$ cat src/rtl/serial_rx_pkg.sv
// rtl/serial_rx_pkg.sv - shared types, constants and helpers for the serial frame receiver
package serial_rx_pkg;

    typedef enum logic [1:0] {
        HUNT  = 2'd0,
        RECV  = 2'd1,
        PAR   = 2'd2,
        CHECK = 2'd3
    } rx_state_t;

    localparam int         MAX_PKT_W        = 128;
    localparam logic [5:0] DEFAULT_SYNC_PAT = 6'b011111;

    // Zero-extension is harmless here because padding bits do not change the XOR.
    function automatic logic parity_of(input logic [MAX_PKT_W-1:0] data);
        return ^data;
    endfunction

endpackage

$ cat src/rtl/serial_frame_rx_fifo.sv
// rtl/serial_frame_rx_fifo.sv - small synchronous FIFO with registered head and push/pop arbitration
module sync_fifo #(
    parameter int WIDTH = 55,
    parameter int DEPTH = 2
) (
    input  logic                       clk,
    input  logic                       rst,
    input  logic                       i_push,
    input  logic [WIDTH-1:0]           i_push_data,
    input  logic                       i_pop_ready,
    output logic [WIDTH-1:0]           o_data,
    output logic                       o_valid,
    output logic [$clog2(DEPTH):0]     o_count,
    output logic                       o_full
);

    localparam int PTR_W = $clog2(DEPTH);

    logic [WIDTH-1:0] r_mem [DEPTH];
    logic [PTR_W-1:0] r_wr_ptr;
    logic [PTR_W-1:0] r_rd_ptr;
    logic [PTR_W:0]   r_count;

    logic             w_pop;
    logic             w_push;
    logic             w_full;

    assign w_full = (r_count == DEPTH[PTR_W:0]);
    assign w_pop  = i_pop_ready && (r_count != '0);
    // A pop in the same cycle frees the slot, so a full FIFO can still accept.
    assign w_push = i_push && (!w_full || w_pop);

    always_ff @(posedge clk or negedge rst) begin
        if (!rst) begin
            for (int i = 0; i < DEPTH; i++) begin
                r_mem[i] <= '0;
            end
            r_wr_ptr <= '0;
            r_rd_ptr <= '0;
            r_count  <= '0;
        end else begin
            if (w_push) begin
                r_mem[r_wr_ptr] <= i_push_data;
                r_wr_ptr        <= r_wr_ptr + PTR_W'(1);
            end
            if (w_pop) begin
                r_rd_ptr <= r_rd_ptr + PTR_W'(1);
            end
            case ({w_push, w_pop})
                2'b10:   r_count <= r_count + (PTR_W+1)'(1);
                2'b01:   r_count <= r_count - (PTR_W+1)'(1);
                default: r_count <= r_count;
            endcase
        end
    end

    assign o_data  = r_mem[r_rd_ptr];
    assign o_valid = (r_count != '0);
    assign o_count = r_count;
    assign o_full  = w_full;

endmodule

$ cat src/rtl/serial_frame_rx.sv
// rtl/serial_frame_rx.sv - sync-hunting serial frame receiver with parity check and buffered output
module serial_frame_rx
    import serial_rx_pkg::*;
#(
    parameter int                PKT_W      = 55,
    parameter int                SYNC_W     = 6,
    parameter logic [SYNC_W-1:0] SYNC_PAT   = SYNC_W'(DEFAULT_SYNC_PAT),
    parameter int                PARITY_EN  = 1,
    parameter int                FIFO_DEPTH = 2
) (
    input  logic                          clk,
    input  logic                          rst,
    input  logic                          s_data,
    output logic [PKT_W-1:0]              out_data,
    output logic                          out_valid,
    input  logic                          out_ready,
    output logic [$clog2(FIFO_DEPTH):0]   fifo_count,
    output logic                          busy,
    output logic                          par_err,
    output logic                          ovf_err
);

    localparam int CNT_W = $clog2(PKT_W);

    rx_state_t          r_state;
    rx_state_t          w_next_state;
    logic [SYNC_W-1:0]  r_sync_sr;
    logic [CNT_W-1:0]   r_cnt;
    logic [PKT_W-1:0]   r_pkt;
    logic               r_par;
    logic               r_par_err;
    logic               r_ovf_err;

    logic [MAX_PKT_W-1:0] w_pkt_ext;
    logic               w_sync_hit;
    logic               w_in_check;
    logic               w_parity_bad;
    logic               w_good;
    logic               w_pop;
    logic               w_fifo_full;
    logic               w_push_req;
    logic               w_ovf;

    assign w_sync_hit = (r_sync_sr == SYNC_PAT);

    always_ff @(posedge clk or negedge rst) begin
        if (!rst) begin
            r_state <= HUNT;
        end else begin
            r_state <= w_next_state;
        end
    end

    always_comb begin
        w_next_state = r_state;
        case (r_state)
            HUNT: begin
                if (w_sync_hit) begin
                    w_next_state = RECV;
                end
            end
            RECV: begin
                if (r_cnt == '0) begin
                    w_next_state = (PARITY_EN != 0) ? PAR : CHECK;
                end
            end
            PAR:     w_next_state = CHECK;
            CHECK:   w_next_state = HUNT;
            default: w_next_state = HUNT;
        endcase
    end

    always_comb begin
        w_pkt_ext               = '0;
        w_pkt_ext[PKT_W-1:0]    = r_pkt;
        busy                    = (r_state != HUNT);
        w_in_check              = (r_state == CHECK);
        w_parity_bad            = (PARITY_EN != 0) && (parity_of(w_pkt_ext) ^ r_par);
        w_good                  = !w_parity_bad;
        w_pop                   = out_valid && out_ready;
        w_push_req              = w_in_check && w_good;
        w_ovf                   = w_push_req && w_fifo_full && !w_pop;
    end

    always_ff @(posedge clk or negedge rst) begin
        if (!rst) begin
            r_sync_sr <= '1;
            r_cnt     <= '0;
            r_pkt     <= '0;
            r_par     <= 1'b0;
            r_par_err <= 1'b0;
            r_ovf_err <= 1'b0;
        end else begin
            r_par_err <= 1'b0;
            r_ovf_err <= 1'b0;
            case (r_state)
                HUNT: begin
                    r_sync_sr <= {r_sync_sr[SYNC_W-2:0], s_data};
                    if (w_sync_hit) begin
                        r_pkt[PKT_W-1] <= s_data;
                        r_cnt          <= CNT_W'(PKT_W - 2);
                    end
                end
                RECV: begin
                    r_pkt[r_cnt] <= s_data;
                    if (r_cnt != '0) begin
                        r_cnt <= r_cnt - CNT_W'(1);
                    end
                end
                PAR: begin
                    r_par <= s_data;
                end
                CHECK: begin
                    // Fresh all-ones history keeps payload bits out of the next sync search.
                    r_sync_sr <= '1;
                    r_par_err <= w_in_check && w_parity_bad;
                    r_ovf_err <= w_ovf;
                end
                default: begin
                    r_sync_sr <= '1;
                end
            endcase
        end
    end

    sync_fifo #(
        .WIDTH (PKT_W),
        .DEPTH (FIFO_DEPTH)
    ) u_fifo (
        .clk         (clk),
        .rst         (rst),
        .i_push      (w_push_req),
        .i_push_data (r_pkt),
        .i_pop_ready (out_ready),
        .o_data      (out_data),
        .o_valid     (out_valid),
        .o_count     (fifo_count),
        .o_full      (w_fifo_full)
    );

    assign par_err = r_par_err;
    assign ovf_err = r_ovf_err;

endmodule

$ cat config.mk
export PLATFORM = asap7
export DESIGN_NAME = serial_frame_rx
export DESIGN_NICKNAME = d
export VERILOG_FILES = /design/src/rtl/serial_rx_pkg.sv /design/src/rtl/serial_frame_rx_fifo.sv /design/src/rtl/serial_frame_rx.sv
export SDC_FILE = /design/constraint.sdc
export NUM_CORES = 1
export LEC_CHECK = 0
export BUFFER_PORTS_ARGS = -buffer_cell BUFx2_ASAP7_75t_R
export CAP_MARGIN = 15
export CELL_PAD_IN_SITES_DETAIL_PLACEMENT = 1
export CELL_PAD_IN_SITES_GLOBAL_PLACEMENT = 1
export CORE_MARGIN = 1
export CORE_UTILIZATION = 40
export CORNER = TC
export CTS_CLUSTER_DIAMETER = 15
export DETAILED_ROUTE_END_ITERATION = 6
export GPL_ROUTABILITY_DRIVEN = 1
export PLACE_DENSITY = 0.75
export REMOVE_ABC_BUFFERS = 1
export SYNTH_ARGS = -nofsm -noshare
export SYNTH_HDL_FRONTEND = slang
export SYNTH_HIERARCHICAL = 1
export SYNTH_MINIMUM_KEEP_SIZE = 0
export SYNTH_SLANG_ARGS = --single-unit
$ cat constraint.sdc
# times in ps, capacitances in fF
create_clock -name clk -period 450 [get_ports clk]
set_input_delay 90 -clock clk [delete_from_list [all_inputs] [get_ports clk]]
set_output_delay 90 -clock clk [all_outputs]
set_load 3 [all_outputs]
After elaboration in Yosys (flattened, before gate mapping) --
Index checks and enable logic that the tools add are counted.
Cells by class: add/sub/neg operators 5, order comparisons 5, eq/ne operators 10, mux-type cells 21, bitwise logic cells 3, reductions and logical operators 24
Operator list (number):
- $mux W55 | 4
- $reduce_xor A128 Y1 | 1
- $bwmux W110 | 1
- $bwmux W55 | 1
- $demux W55 S1 | 1
- $pmux W6 S2 | 2
- $mux W6 | 2
- $reduce_bool A2 Y1 | 5
- $eq A2 B2 Y1 const B | 4
- $logic_and A1 B1 Y1 | 8
- $pmux W2 S4 | 1
- $lt A6 B7 Y1 const B | 1
- $demux W1 S6 | 1
- $eq A6 B5 Y1 const B | 1
- $ge A6 B1 Y1 const B | 1
- $logic_not A6 Y1 | 1
- $ne A2 B2 Y1 const B | 3
- $reduce_bool A6 Y1 | 1
- $sub A6 B1 Y6 const B | 1
- $eq A2 B1 Y1 const B | 2
- $ge A2 B2 Y1 const B | 2
- $mux W1 | 4
- $mux W2 | 2
- $not A1 Y2 | 2
- 12 further kinds | 16
Word-level totals: flip-flop bits (word level) 186, input port bits 4, output and inout bits 61, word-level logic and storage cells 81

Depth between registers and ports, before layout --
Gate-level depths: netlist (run 1).
depth after elaboration 7, depth in mapped cells 14, mapped depth without buffers 11

Hierarchy --
Netlist (run 1), hierarchy kept.
Modules (own cells, without submodules):
- sync_fifo | times used 1, cells each 568, area each 83.208 µm², seq. area each 43.215 µm²
- serial_frame_rx | times used 1, cells each 471, area each 64.356 µm², seq. area each 27.294 µm²

Worst setup path before layout (run 1) --
No wires, ideal clock.
path kind register -> register, start point reg r_pkt[26], end point reg u_fifo/r_mem[72] (netlist bit), setup time 18.8 ps, arrival 421.3 ps, data required time 431.2 ps, setup slack 9.9 ps, stages on the path, launching flop included 15, path buffers 4, clock period less this slack 440.1 ps, path through DFFASRHQNx1 -> XNOR2x1 -> XNOR2x2 -> XNOR2x1 -> XNOR2x1 -> XNOR2x1 -> XNOR2x2 -> AND2x2 -> BUFx3 -> NAND2x1 -> AO31x2 -> BUFx6f -> BUFx6f -> BUFx3 -> OA21x2
Between the ends: word-level cells in the longest chain between the ends 5
RTL lines:
- from (decl) | line serial_frame_rx.sv:29 | logic [PKT_W-1:0] r_pkt;
- from (signal, indexed assignment) | line serial_frame_rx.sv:100 | r_pkt[PKT_W-1] <= s_data;
- from (signal, indexed assignment) | line serial_frame_rx.sv:105 | r_pkt[r_cnt] <= s_data;
- $reduce_xor A128 Y1 | line serial_rx_pkg.sv:16 | return ^data;
- $xor A1 B1 Y1 | line serial_frame_rx.sv:78 | w_parity_bad = (PARITY_EN != 0) && (parity_of(w_pkt_ext) ^ r_par);
- $logic_not A1 Y1 | line serial_frame_rx.sv:79 | w_good = !w_parity_bad;
- $logic_and A1 B1 Y1 | line serial_frame_rx.sv:81 | w_push_req = w_in_check && w_good;
- named net w_push_req | line serial_frame_rx.sv:41 | logic w_push_req;
- $logic_and A1 B1 Y1 | line serial_frame_rx_fifo.sv:31 | assign w_push = i_push && (!w_full || w_pop);
- to (signal, indexed assignment) | line serial_frame_rx_fifo.sv:43 | r_mem[r_wr_ptr] <= i_push_data;
- to (decl) | line serial_frame_rx_fifo.sv:19 | logic [WIDTH-1:0] r_mem [DEPTH];
The timed path passes the listed nets, and every way through them passes these cells. A chain may end at the register's enable or synchronous reset.

Final worst setup path (run 1) --
start point reg r_pkt[1], end point reg u_fifo/r_mem[45] (netlist bit)
The elaborated chain is that of the path after synthesis.

==> impl_metrics.yaml, run 1 <==
placement:
  gp_congestion: 0.532
  numPortBuffers: 64
  dpl.hpwl_mm: 2.06
timing:
  finalCritPeriodShare: 0.974
  fin_crit_ps: 438
  fmax_ghz: 2.28
  finalSetupViolations: 0
  finalMaxSlewViolations: 0
  timing.hold.ws_ps: 17.6
  worstMarginPinSlew_ps: 169
  fin_worst_skew_ps: 6.61
  rsz0062_at_grt: "no"
  finalHoldViolations: 0
  relSlewSlack: 0.471
status:
  status: "finished clean"
routing:
  finalWirelength_mm: 2.96
  vias: 9593
  routedWlPerCell_um: 2.08
  drc: 0
  initialDrtViolationCount: 234
  first_pass_iters: 4
  via_per_inst: 6.75
  antenna_left: 0
critical_path:
  crit_cells: 11
  cpMostUsedCell: "XNOR2x1"
  critPathSlowestCell: "DFFASRHQNx1"
  cp_max_fo: 23
  critPathRequiredTime_ps: 516
  ff2ff_path_depth: 11
  crit_path_max_incr_delay_ps: 70
  end_kind: "flip-flop"
  path_delay_family: "XOR/XNOR gates"
  crit_arrival_ps: 505
  cp.buffers_inverters: 1
  crit_path_cell_trace: "XOR2x1, XNOR2x2, XNOR2x1, XNOR2x1, XNOR2x1, XNOR2x2, AND2x2, AND2x2, NAND2x2, BUFx3, AO21x2"
  cp-start-kind: "flip-flop"
  critPathKind: "reg2reg"
logic_synthesis:
  synth_xor_xnor_area_share: 0.0638
  syn-cell-area_um2: 148
  synth_comb_area_leader: "simple AND/OR/NAND/NOR gates"
  synth_cell_type_count: 39
  synth_cells: 1039
  synth_compound_area_frac: 0.173
  yosysWarnings: 33
  syn_area_per_cell_um2: 0.142
  yosys_register_bits: 186
  yosys.area_share.simple: 0.202
  ys_async_sr_fraction: 1.00
  synth-adder-area-share: 0
  ys.flop_type: "DFFASRHQNx1"
  ys_seq_area_frac: 0.478
cts:
  cts-htree-levels: 4
  clockBufferDepth: 2
  cts_setup_buffers: 0
  cts_inserted_buffers: 17
  cts_num_sinks: 186
  clk_root_buffer_cell: "BUFx4"
  worstSkewPairLatency_ps: 88
  cts_tree: "done"
  cts.clk_slew.worst_paths_ps: 20
die:
  row_count: 70
  die_x_um: 21.2
  die_h_um: 21.2
  num_io_pins: 65
  initial_core_util: 0.407
  coreArea_um2: 362
  die-area_um2: 450
global_route:
  grt_pass1_wl_mm: 4.72
  grt_max_degree: 77
  gr-total-overflow: 0
  grt_pass1_vias: 9089
  track_usage: 0.0812
final_layout:
  final_util: 0.462
  antenna_cells: 0
  fin_nets: 1274
  layout_common_cells: "DFFASRHQNx1 (186), TIEHIx1 (186), NAND2x1 (174), INVx1 (128)"
  drive_gt1_frac: 0.279
  area_growth_pct: 13.4
pwr:
  p_per_area_nw_per_um2: 11000
  p_int_w: 0.00109
  switching_share: 0.407
  power_leakage_nw: 127
  clockPowerShare: 0.203
  power_frac_comb: 0.504
  p_seq_frac: 0.293
  ir_drop_mv: 4.02
  switching_power_w: 0.000749
hold_path:
  hp-class: "in2async"
flow_run:
  cap_violations: 0
-- power by group through the flow --
stage / combinational (W) / sequential (W) / clock, W
2_1_floorplan: 0.000708 / 0.000584 / 0
4_1_cts: 0.000937 / 0.000540 / 0.000377
3_5_place_dp: 0.000933 / 0.000549 / 0
5_1_grt: 0.000975 / 0.000546 / 0.000392
3_3_place_gp: 0.000927 / 0.000547 / 0
6_report: 0.000927 / 0.000539 / 0.000373
-- what timing repair did --
| item | in CTS | in global routing |
|---|---|---|
| setup endpoints to repair | 0 | 7 |
| resized for setup | 0 | 3 |
| hold buffers | 0 | 0 |
-- synth_stat cells, types with 2 or more instances --
| cell type | n | share of area |
|---|---|---|
| TIEHIx1 | 2 | 0.00059 |
| INVx1 | 128 | 0.038 |
| AOI21x1 | 3 | 0.0024 |
| AND3x1 | 122 | 0.072 |
| BUFx2 | 44 | 0.022 |
| XNOR2x1 | 15 | 0.018 |
| NOR2x1 | 10 | 0.0059 |
| OA211x2 | 3 | 0.0024 |
| BUFx6f | 13 | 0.013 |
| AND2x2 | 13 | 0.0077 |
| AO21x2 | 39 | 0.027 |
| AO21x1 | 80 | 0.047 |
| NAND2x2 | 2 | 0.0020 |
| OAI21x1 | 4 | 0.0032 |
| XOR2x1 | 4 | 0.0047 |
| INVx2 | 2 | 0.00079 |
| OR5x1 | 2 | 0.0016 |
| XNOR2x2 | 36 | 0.039 |
| DFFASRHQNx1 | 186 | 0.48 |
| XOR2x2 | 2 | 0.0022 |
| NAND2x1 | 174 | 0.10 |
| BUFx3 | 14 | 0.0083 |
| OA21x2 | 122 | 0.084 |
| AND4x1 | 4 | 0.0028 |
-- kinds of logic (layout without fill, tap and decap cells) --
family | after synthesis | in the layout
buffers and inverters | 203 | 262
other | 2 | 186
xor gates and xnor gates | 57 | 57
and+or+nand+nor | 334 | 334
DFF | 186 | 186
AOI/OAI and AO/OA | 257 | 257
-- stage by stage --
step           power, W  TNS [ps]  cells  instance area [um2]  worst slack (ps)
5_1_grt         0.00191         0   1422                  167              1.82
4_1_cts         0.00185         0   1422                  167              14.3
6_report        0.00184         0   1422                  167              11.6
3_3_place_gp    0.00147         0   1391                  162              25.5
3_5_place_dp    0.00148         0   1391                  162              21.9
2_1_floorplan   0.00129    -18797   1151                  149              -140
-- sequential cells by signal, summed over array words and instances (netlist names) --
| name | flops |
|---|---|
| u_fifo/r_mem | 110 |
| par_err | 1 |
| r_pkt | 55 |
| r_par | 1 |
| u_fifo/o_count | 2 |
| r_state | 2 |
| u_fifo/r_wr_ptr | 1 |
| u_fifo/r_rd_ptr | 1 |
| r_cnt | 6 |
| ovf_err | 1 |
| r_sync_sr | 6 |
-- layer usage --
| metal | vias up | GRT usage | wire length [um] |
|---|---|---|---|
| M6 | 0 | 0 | 0 |
| M2 | 5582 | 0.197 | 1250 |
| M3 | 370 | 0.165 | 1490 |
| M1 | 3583 | - | - |
| M4 | 58 | 0.0170 | 169 |
| M5 | 0 | 0.0170 | 47 |
| M7 | - | 0 | 0 |
-- path summary, 6_finish.rpt --
| kind | slack, ps | startpoint | endpoint |
|---|---|---|---|
| setup reg to reg | 12 | r_pkt[1] | u_fifo/r_mem[45] |
| hold reg to reg | 69 | u_fifo/r_mem[0] | u_fifo/r_mem[0] |
| max in group asynchronous | 306 | rst | u_fifo/r_mem[81] |
| hold / removal | 18 | rst | u_fifo/r_mem[92] |
| setup / recovery | 12 | r_pkt[1] | u_fifo/r_mem[45] |
| min in group clk | 41 | out_ready | ovf_err |
-- layout make-up --
class | count | area (um2)
clock buffers | 22 | 3.97
inverters | 131 | 5.80
clock inverters | 9 | 1.01
tie cells | 186 | 8.14
fillers | 2327 | 195
repair buffers | 100 | 9.17
multi-input cells | 648 | 64.7
flip-flops and latches | 186 | 70.5
well taps | 140 | 4.08
Note: power is estimated with default switching activity, not from simulation.
==> run 2, diff against run 1 <==
Settings changed: PLACE_DENSITY 0.75 to 0.72, REMOVE_ABC_BUFFERS 1 to unset.
Clock period 450 ps to 500 ps, I/O delays scaled along.
==> impl_metrics.yaml, run 2 (synthesis results as in run 1) <==
cts:
  cts_num_sinks: 186
  cts.clk_slew.worst_paths_ps: 20
  cts_inserted_buffers: 17
  cts-htree-levels: 4
  cts_setup_buffers: 0
  clk_root_buffer_cell: "BUFx4"
  worstSkewPairLatency_ps: 96
  cts_hold_buf: 0
  cts_tree: "done"
  clockBufferDepth: 2
  cts_resized: 0
critical_path:
  cp_max_fo: 40
  cp-start-kind: "flip-flop"
  critPathRequiredTime_ps: 571
  crit_arrival_ps: 559
  critPathKind: "reg2reg"
  end_kind: "flip-flop"
routing:
  antenna_left: 0
  via_per_inst: 6.78
  drc: 0
  finalWirelength_mm: 3.07
  routedWlPerCell_um: 2.18
  initialDrtViolationCount: 163
  vias: 9553
  first_pass_iters: 4
placement:
  numPortBuffers: 64
  dpl.hpwl_mm: 2.14
  gp_congestion: 0.543
timing:
  finalMaxSlewViolations: 0
  fin_tns_setup_ps: 0
  finalHoldViolations: 0
  finalSetupViolations: 0
  fmax_ghz: 2.05
  relSlewSlack: 0.452
  finalCritPeriodShare: 0.976
  fin_worst_skew_ps: 14.4
  timing.hold.ws_ps: 15.5
  rsz0062_at_grt: "no"
  fin_crit_ps: 488
  worstMarginPinSlew_ps: 175
final_layout:
  fin_nets: 1259
  layout_common_cells: "DFFASRHQNx1 (186), TIEHIx1 (186), NAND2x1 (174), INVx1 (128)"
  drive_gt1_frac: 0.271
  largest_reg_flops: 110
  area_growth_pct: 12.2
  antenna_cells: 0
  fill_cells: 2303
  top_regs: "u_fifo/r_mem: 110 flops, r_pkt: 55 flops"
  top_register: "u_fifo/r_mem"
die:
  die-area_um2: 450
  initial_core_util: 0.407
  num_io_pins: 65
  die_x_um: 21.2
  die_h_um: 21.2
  coreArea_um2: 362
  row_count: 70
pwr:
  ir_drop_mv: 4.02
  p_per_area_nw_per_um2: 10000
  power_leakage_nw: 123
status:
  status: "finished clean"
global_route:
  track_usage: 0.0834
  grt_pass1_wl_mm: 4.76
  grt_pass1_vias: 8662
  gr-total-overflow: 0
  grt_max_degree: 74
hold_path:
  hp-class: "in2async"
flow_run:
  cap_violations: 0
## run 2: layer usage
layer / GRT usage / vias up / routed length [um]
M2: 0.209 / 5540 / 1290
M4: 0.0234 / 52 / 239
M5: 0.0161 / 0 / 45
M3: 0.161 / 410 / 1490
M1: - / 3551 / -
M7: 0 / - / 0
M6: 0 / 0 / 0
## run 2: path summary, 6_finish.rpt
kind | startpoint | end | slack, ps | cells past startpoint
worst min-delay path | rst | u_fifo/r_mem[67] | 15 | 1
worst min register to register | r_pkt[27] | r_pkt[27] | 64 | 1
worst max-delay path | r_pkt[16] | u_fifo/r_mem[18] | 12 | 11
max in group asynchronous | rst | u_fifo/r_mem[103] | 355 | 2
min in group clk | out_ready | ovf_err | 43 | 3
worst max register to register | r_pkt[16] | u_fifo/r_mem[18] | 12 | 11
## run 2: cell type report
| type | count | area [um2] | share of cell area |
|---|---|---|---|
| Clock inverter | 14 | 1.62 | 0.00978 |
| Inverter | 131 | 5.80 | 0.0351 |
| Sequential cell | 186 | 70.5 | 0.426 |
| Tap cell | 140 | 4.08 | 0.0247 |
| Multi-Input combinational cell | 648 | 64.7 | 0.391 |
| Clock buffer | 18 | 3.54 | 0.0214 |
| Timing Repair Buffer | 85 | 7.13 | 0.0431 |
| Tie cell | 186 | 8.14 | 0.0491 |
## run 2: metrics by stage
stage | setup WS (ps) | instances | instance area (um2) | utilization | total power [W]
4_1_cts | 22.2 | 1408 | 166 | 0.457 | 0.00167
2_1_floorplan | 59.9 | 1223 | 156 | - | 0.00117
6_report | 12.1 | 1408 | 166 | 0.457 | 0.00166
3_5_place_dp | 32.6 | 1376 | 160 | 0.443 | 0.00132
5_1_grt | 1.83 | 1408 | 166 | 0.457 | 0.00172
3_3_place_gp | 36.9 | 1376 | 160 | 0.443 | 0.00132
## run 2: power breakdown
| part | internal (W) | switching, W |
|---|---|---|
| clock network | 0.000163 | 0.000182 |
| registers | 0.000406 | 0.0000809 |
| logic | 0.000397 | 0.000425 |
| total | 0.000967 | 0.000689 |
## run 2: critical path: stages (launching register included)
cell         delay (ps)
DFFASRHQNx1          74
XNOR2x1              31
XNOR2x2              40
XNOR2x1              19
XNOR2x1              28
XNOR2x1              26
XNOR2x2              43
AND2x2               36
AND2x2               48
NAND2x2              24
BUFx6f               38
AO21x2               35
==> run 3, diff against run 2 <==
==> constraint.sdc (replaced) <==
# times in ps, capacitances in fF
create_clock -name clk -period 500 [get_ports clk]
set_input_delay 0 -clock clk [delete_from_list [all_inputs] [get_ports clk]]
set_output_delay 0 -clock clk [all_outputs]
set_load 3 [all_outputs]
==> impl_metrics.yaml, run 3 (synthesis results as in run 1) <==
final_layout:
  drive_gt1_frac: 0.278
  antenna_cells: 0
  top_regs: "u_fifo/r_mem: 110 flops, r_pkt: 55 flops"
  area_growth_pct: 12.8
  fin_nets: 1271
  layout_common_cells: "DFFASRHQNx1 (186), TIEHIx1 (186), NAND2x1 (174), INVx1 (128)"
  top_register: "u_fifo/r_mem"
  largest_reg_flops: 110
cts:
  cts-htree-levels: 4
  worstSkewPairLatency_ps: 89
  clockBufferDepth: 2
  cts.clk_slew.worst_paths_ps: 18
  cts_tree: "done"
  clk_root_buffer_cell: "BUFx4"
  cts_num_sinks: 186
  cts_inserted_buffers: 17
timing:
  fin_worst_skew_ps: 8.07
  fin_crit_ps: 469
  finalMaxSlewViolations: 10
  finalHoldViolations: 0
  finalSetupViolations: 0
  relSlewSlack: -0.00844
  fin_tns_setup_ps: 0
  fmax_ghz: 2.13
  finalCritPeriodShare: 0.939
  worstMarginPinSlew_ps: 323
  timing.hold.ws_ps: 6.81
  rsz0062_at_grt: "no"
global_route:
  grt_pass1_vias: 8983
  gr-total-overflow: 0
  track_usage: 0.0831
  grt_pass1_wl_mm: 4.78
  grt_max_degree: 101
critical_path:
  rr_endpoint: "u_fifo/r_mem[52]"
  crit_arrival_ps: 537
  ff2ff_path_depth: 11
  critPathKind: "reg2reg"
  critPathRequiredTime_ps: 567
  regToRegSetupSlack_ps: 31
  end_kind: "flip-flop"
  r2r_start: "r_pkt[26]"
  endpoint: "u_fifo/r_mem[52]"
  worstSetupStartpoint: "r_pkt[26]"
  cp_max_fo: 20
  cp-start-kind: "flip-flop"
routing:
  initialDrtViolationCount: 262
  wl_m4_um: 221
  dr_wl_m3_mm: 1.46
  first_pass_iters: 4
  finalWirelength_mm: 3.02
  antenna_left: 0
  vias: 9718
  routedLengthm2_mm: 1.30
  drc: 0
  routedWlPerCell_um: 2.13
  via_per_inst: 6.84
placement:
  numPortBuffers: 64
  gp_congestion: 0.549
  dpl.hpwl_mm: 2.11
pwr:
  power_leakage_nw: 124
  p_per_area_nw_per_um2: 10100
  ir_drop_mv: 4.25
hold_path:
  hp-class: "in2reg"
die:
  die-area_um2: 450
  initial_core_util: 0.407
  row_count: 70
  die_x_um: 21.2
  num_io_pins: 65
  die_h_um: 21.2
  coreArea_um2: 362
flow_run:
  cap_violations: 0
status:
  status: "complete, but fails checks"
  violations: "slew limit"
[run 3: cell type report]
type,count,area [um2]
clock buffer,24,4.55
clock inverter,8,0.685
fill,2331,196
inverter,131,5.80
multi-input combinational,648,64.7
sequential,186,70.5
tap,140,4.08
tie,186,8.14
timing repair buffer,97,7.96
[run 3: worst min path at each step]
stage,startpoint,to,slack (ps),cells past startpoint
after global routing,rst,u_fifo/r_mem[66],5,7
after detailed placement,rst,u_fifo/r_mem[11],-2,1
after global placement,rst,u_fifo/r_mem[11],-2,1
after CTS,s_data,r_par,4,2
final,s_data,r_par,7,2
after floorplan,rst,r_sync_sr[0],-27,0
[run 3: power by group]
part / switching [W] / internal [W]
combinational: 0.000421 / 0.000402
clock: 0.000165 / 0.000192
sequential: 0.0000870 / 0.000407
[run 3: per-stage QoR]
stage                     setup slack, ps  cell area (um2)  cells  utilization  total power [W]
after floorplan                      59.9              156   1223            -          0.00117
after global placement               50.1              160   1377        0.443          0.00132
after detailed placement             44.4              160   1377        0.443          0.00133
after CTS                            37.9              166   1420        0.459          0.00169
after global routing                 18.5              166   1420        0.459          0.00174
final                                30.7              166   1420        0.459          0.00167
[run 3: routing by layer]
metal | share of wire | track usage
M4 | 0.073 | 0.0227
M7 | 0 | 0
M2 | 0.43 | 0.208
M3 | 0.48 | 0.160
M6 | 0 | 0
M5 | 0.015 | 0.0175
[run 3: worst max-delay path: stages (launching register included)]
cell and delay [ps]:
DFFASRHQNx1 75, XNOR2x1 31, XNOR2x2 33, XNOR2x1 24
XNOR2x1 27, XNOR2x1 26, XNOR2x2 43, AND2x2 35
AND2x2 31, NAND2x2 34, BUFx6f 36, AO21x2 32
[run 3: what timing repair did]
| item | CTS | global route |
|---|---|---|
| hold buffers | 11 | 0 |
| setup buffers | 0 | 0 |
| gates resized for setup | 0 | 0 |
| endpoints found under the hold margin | 190 | 0 |
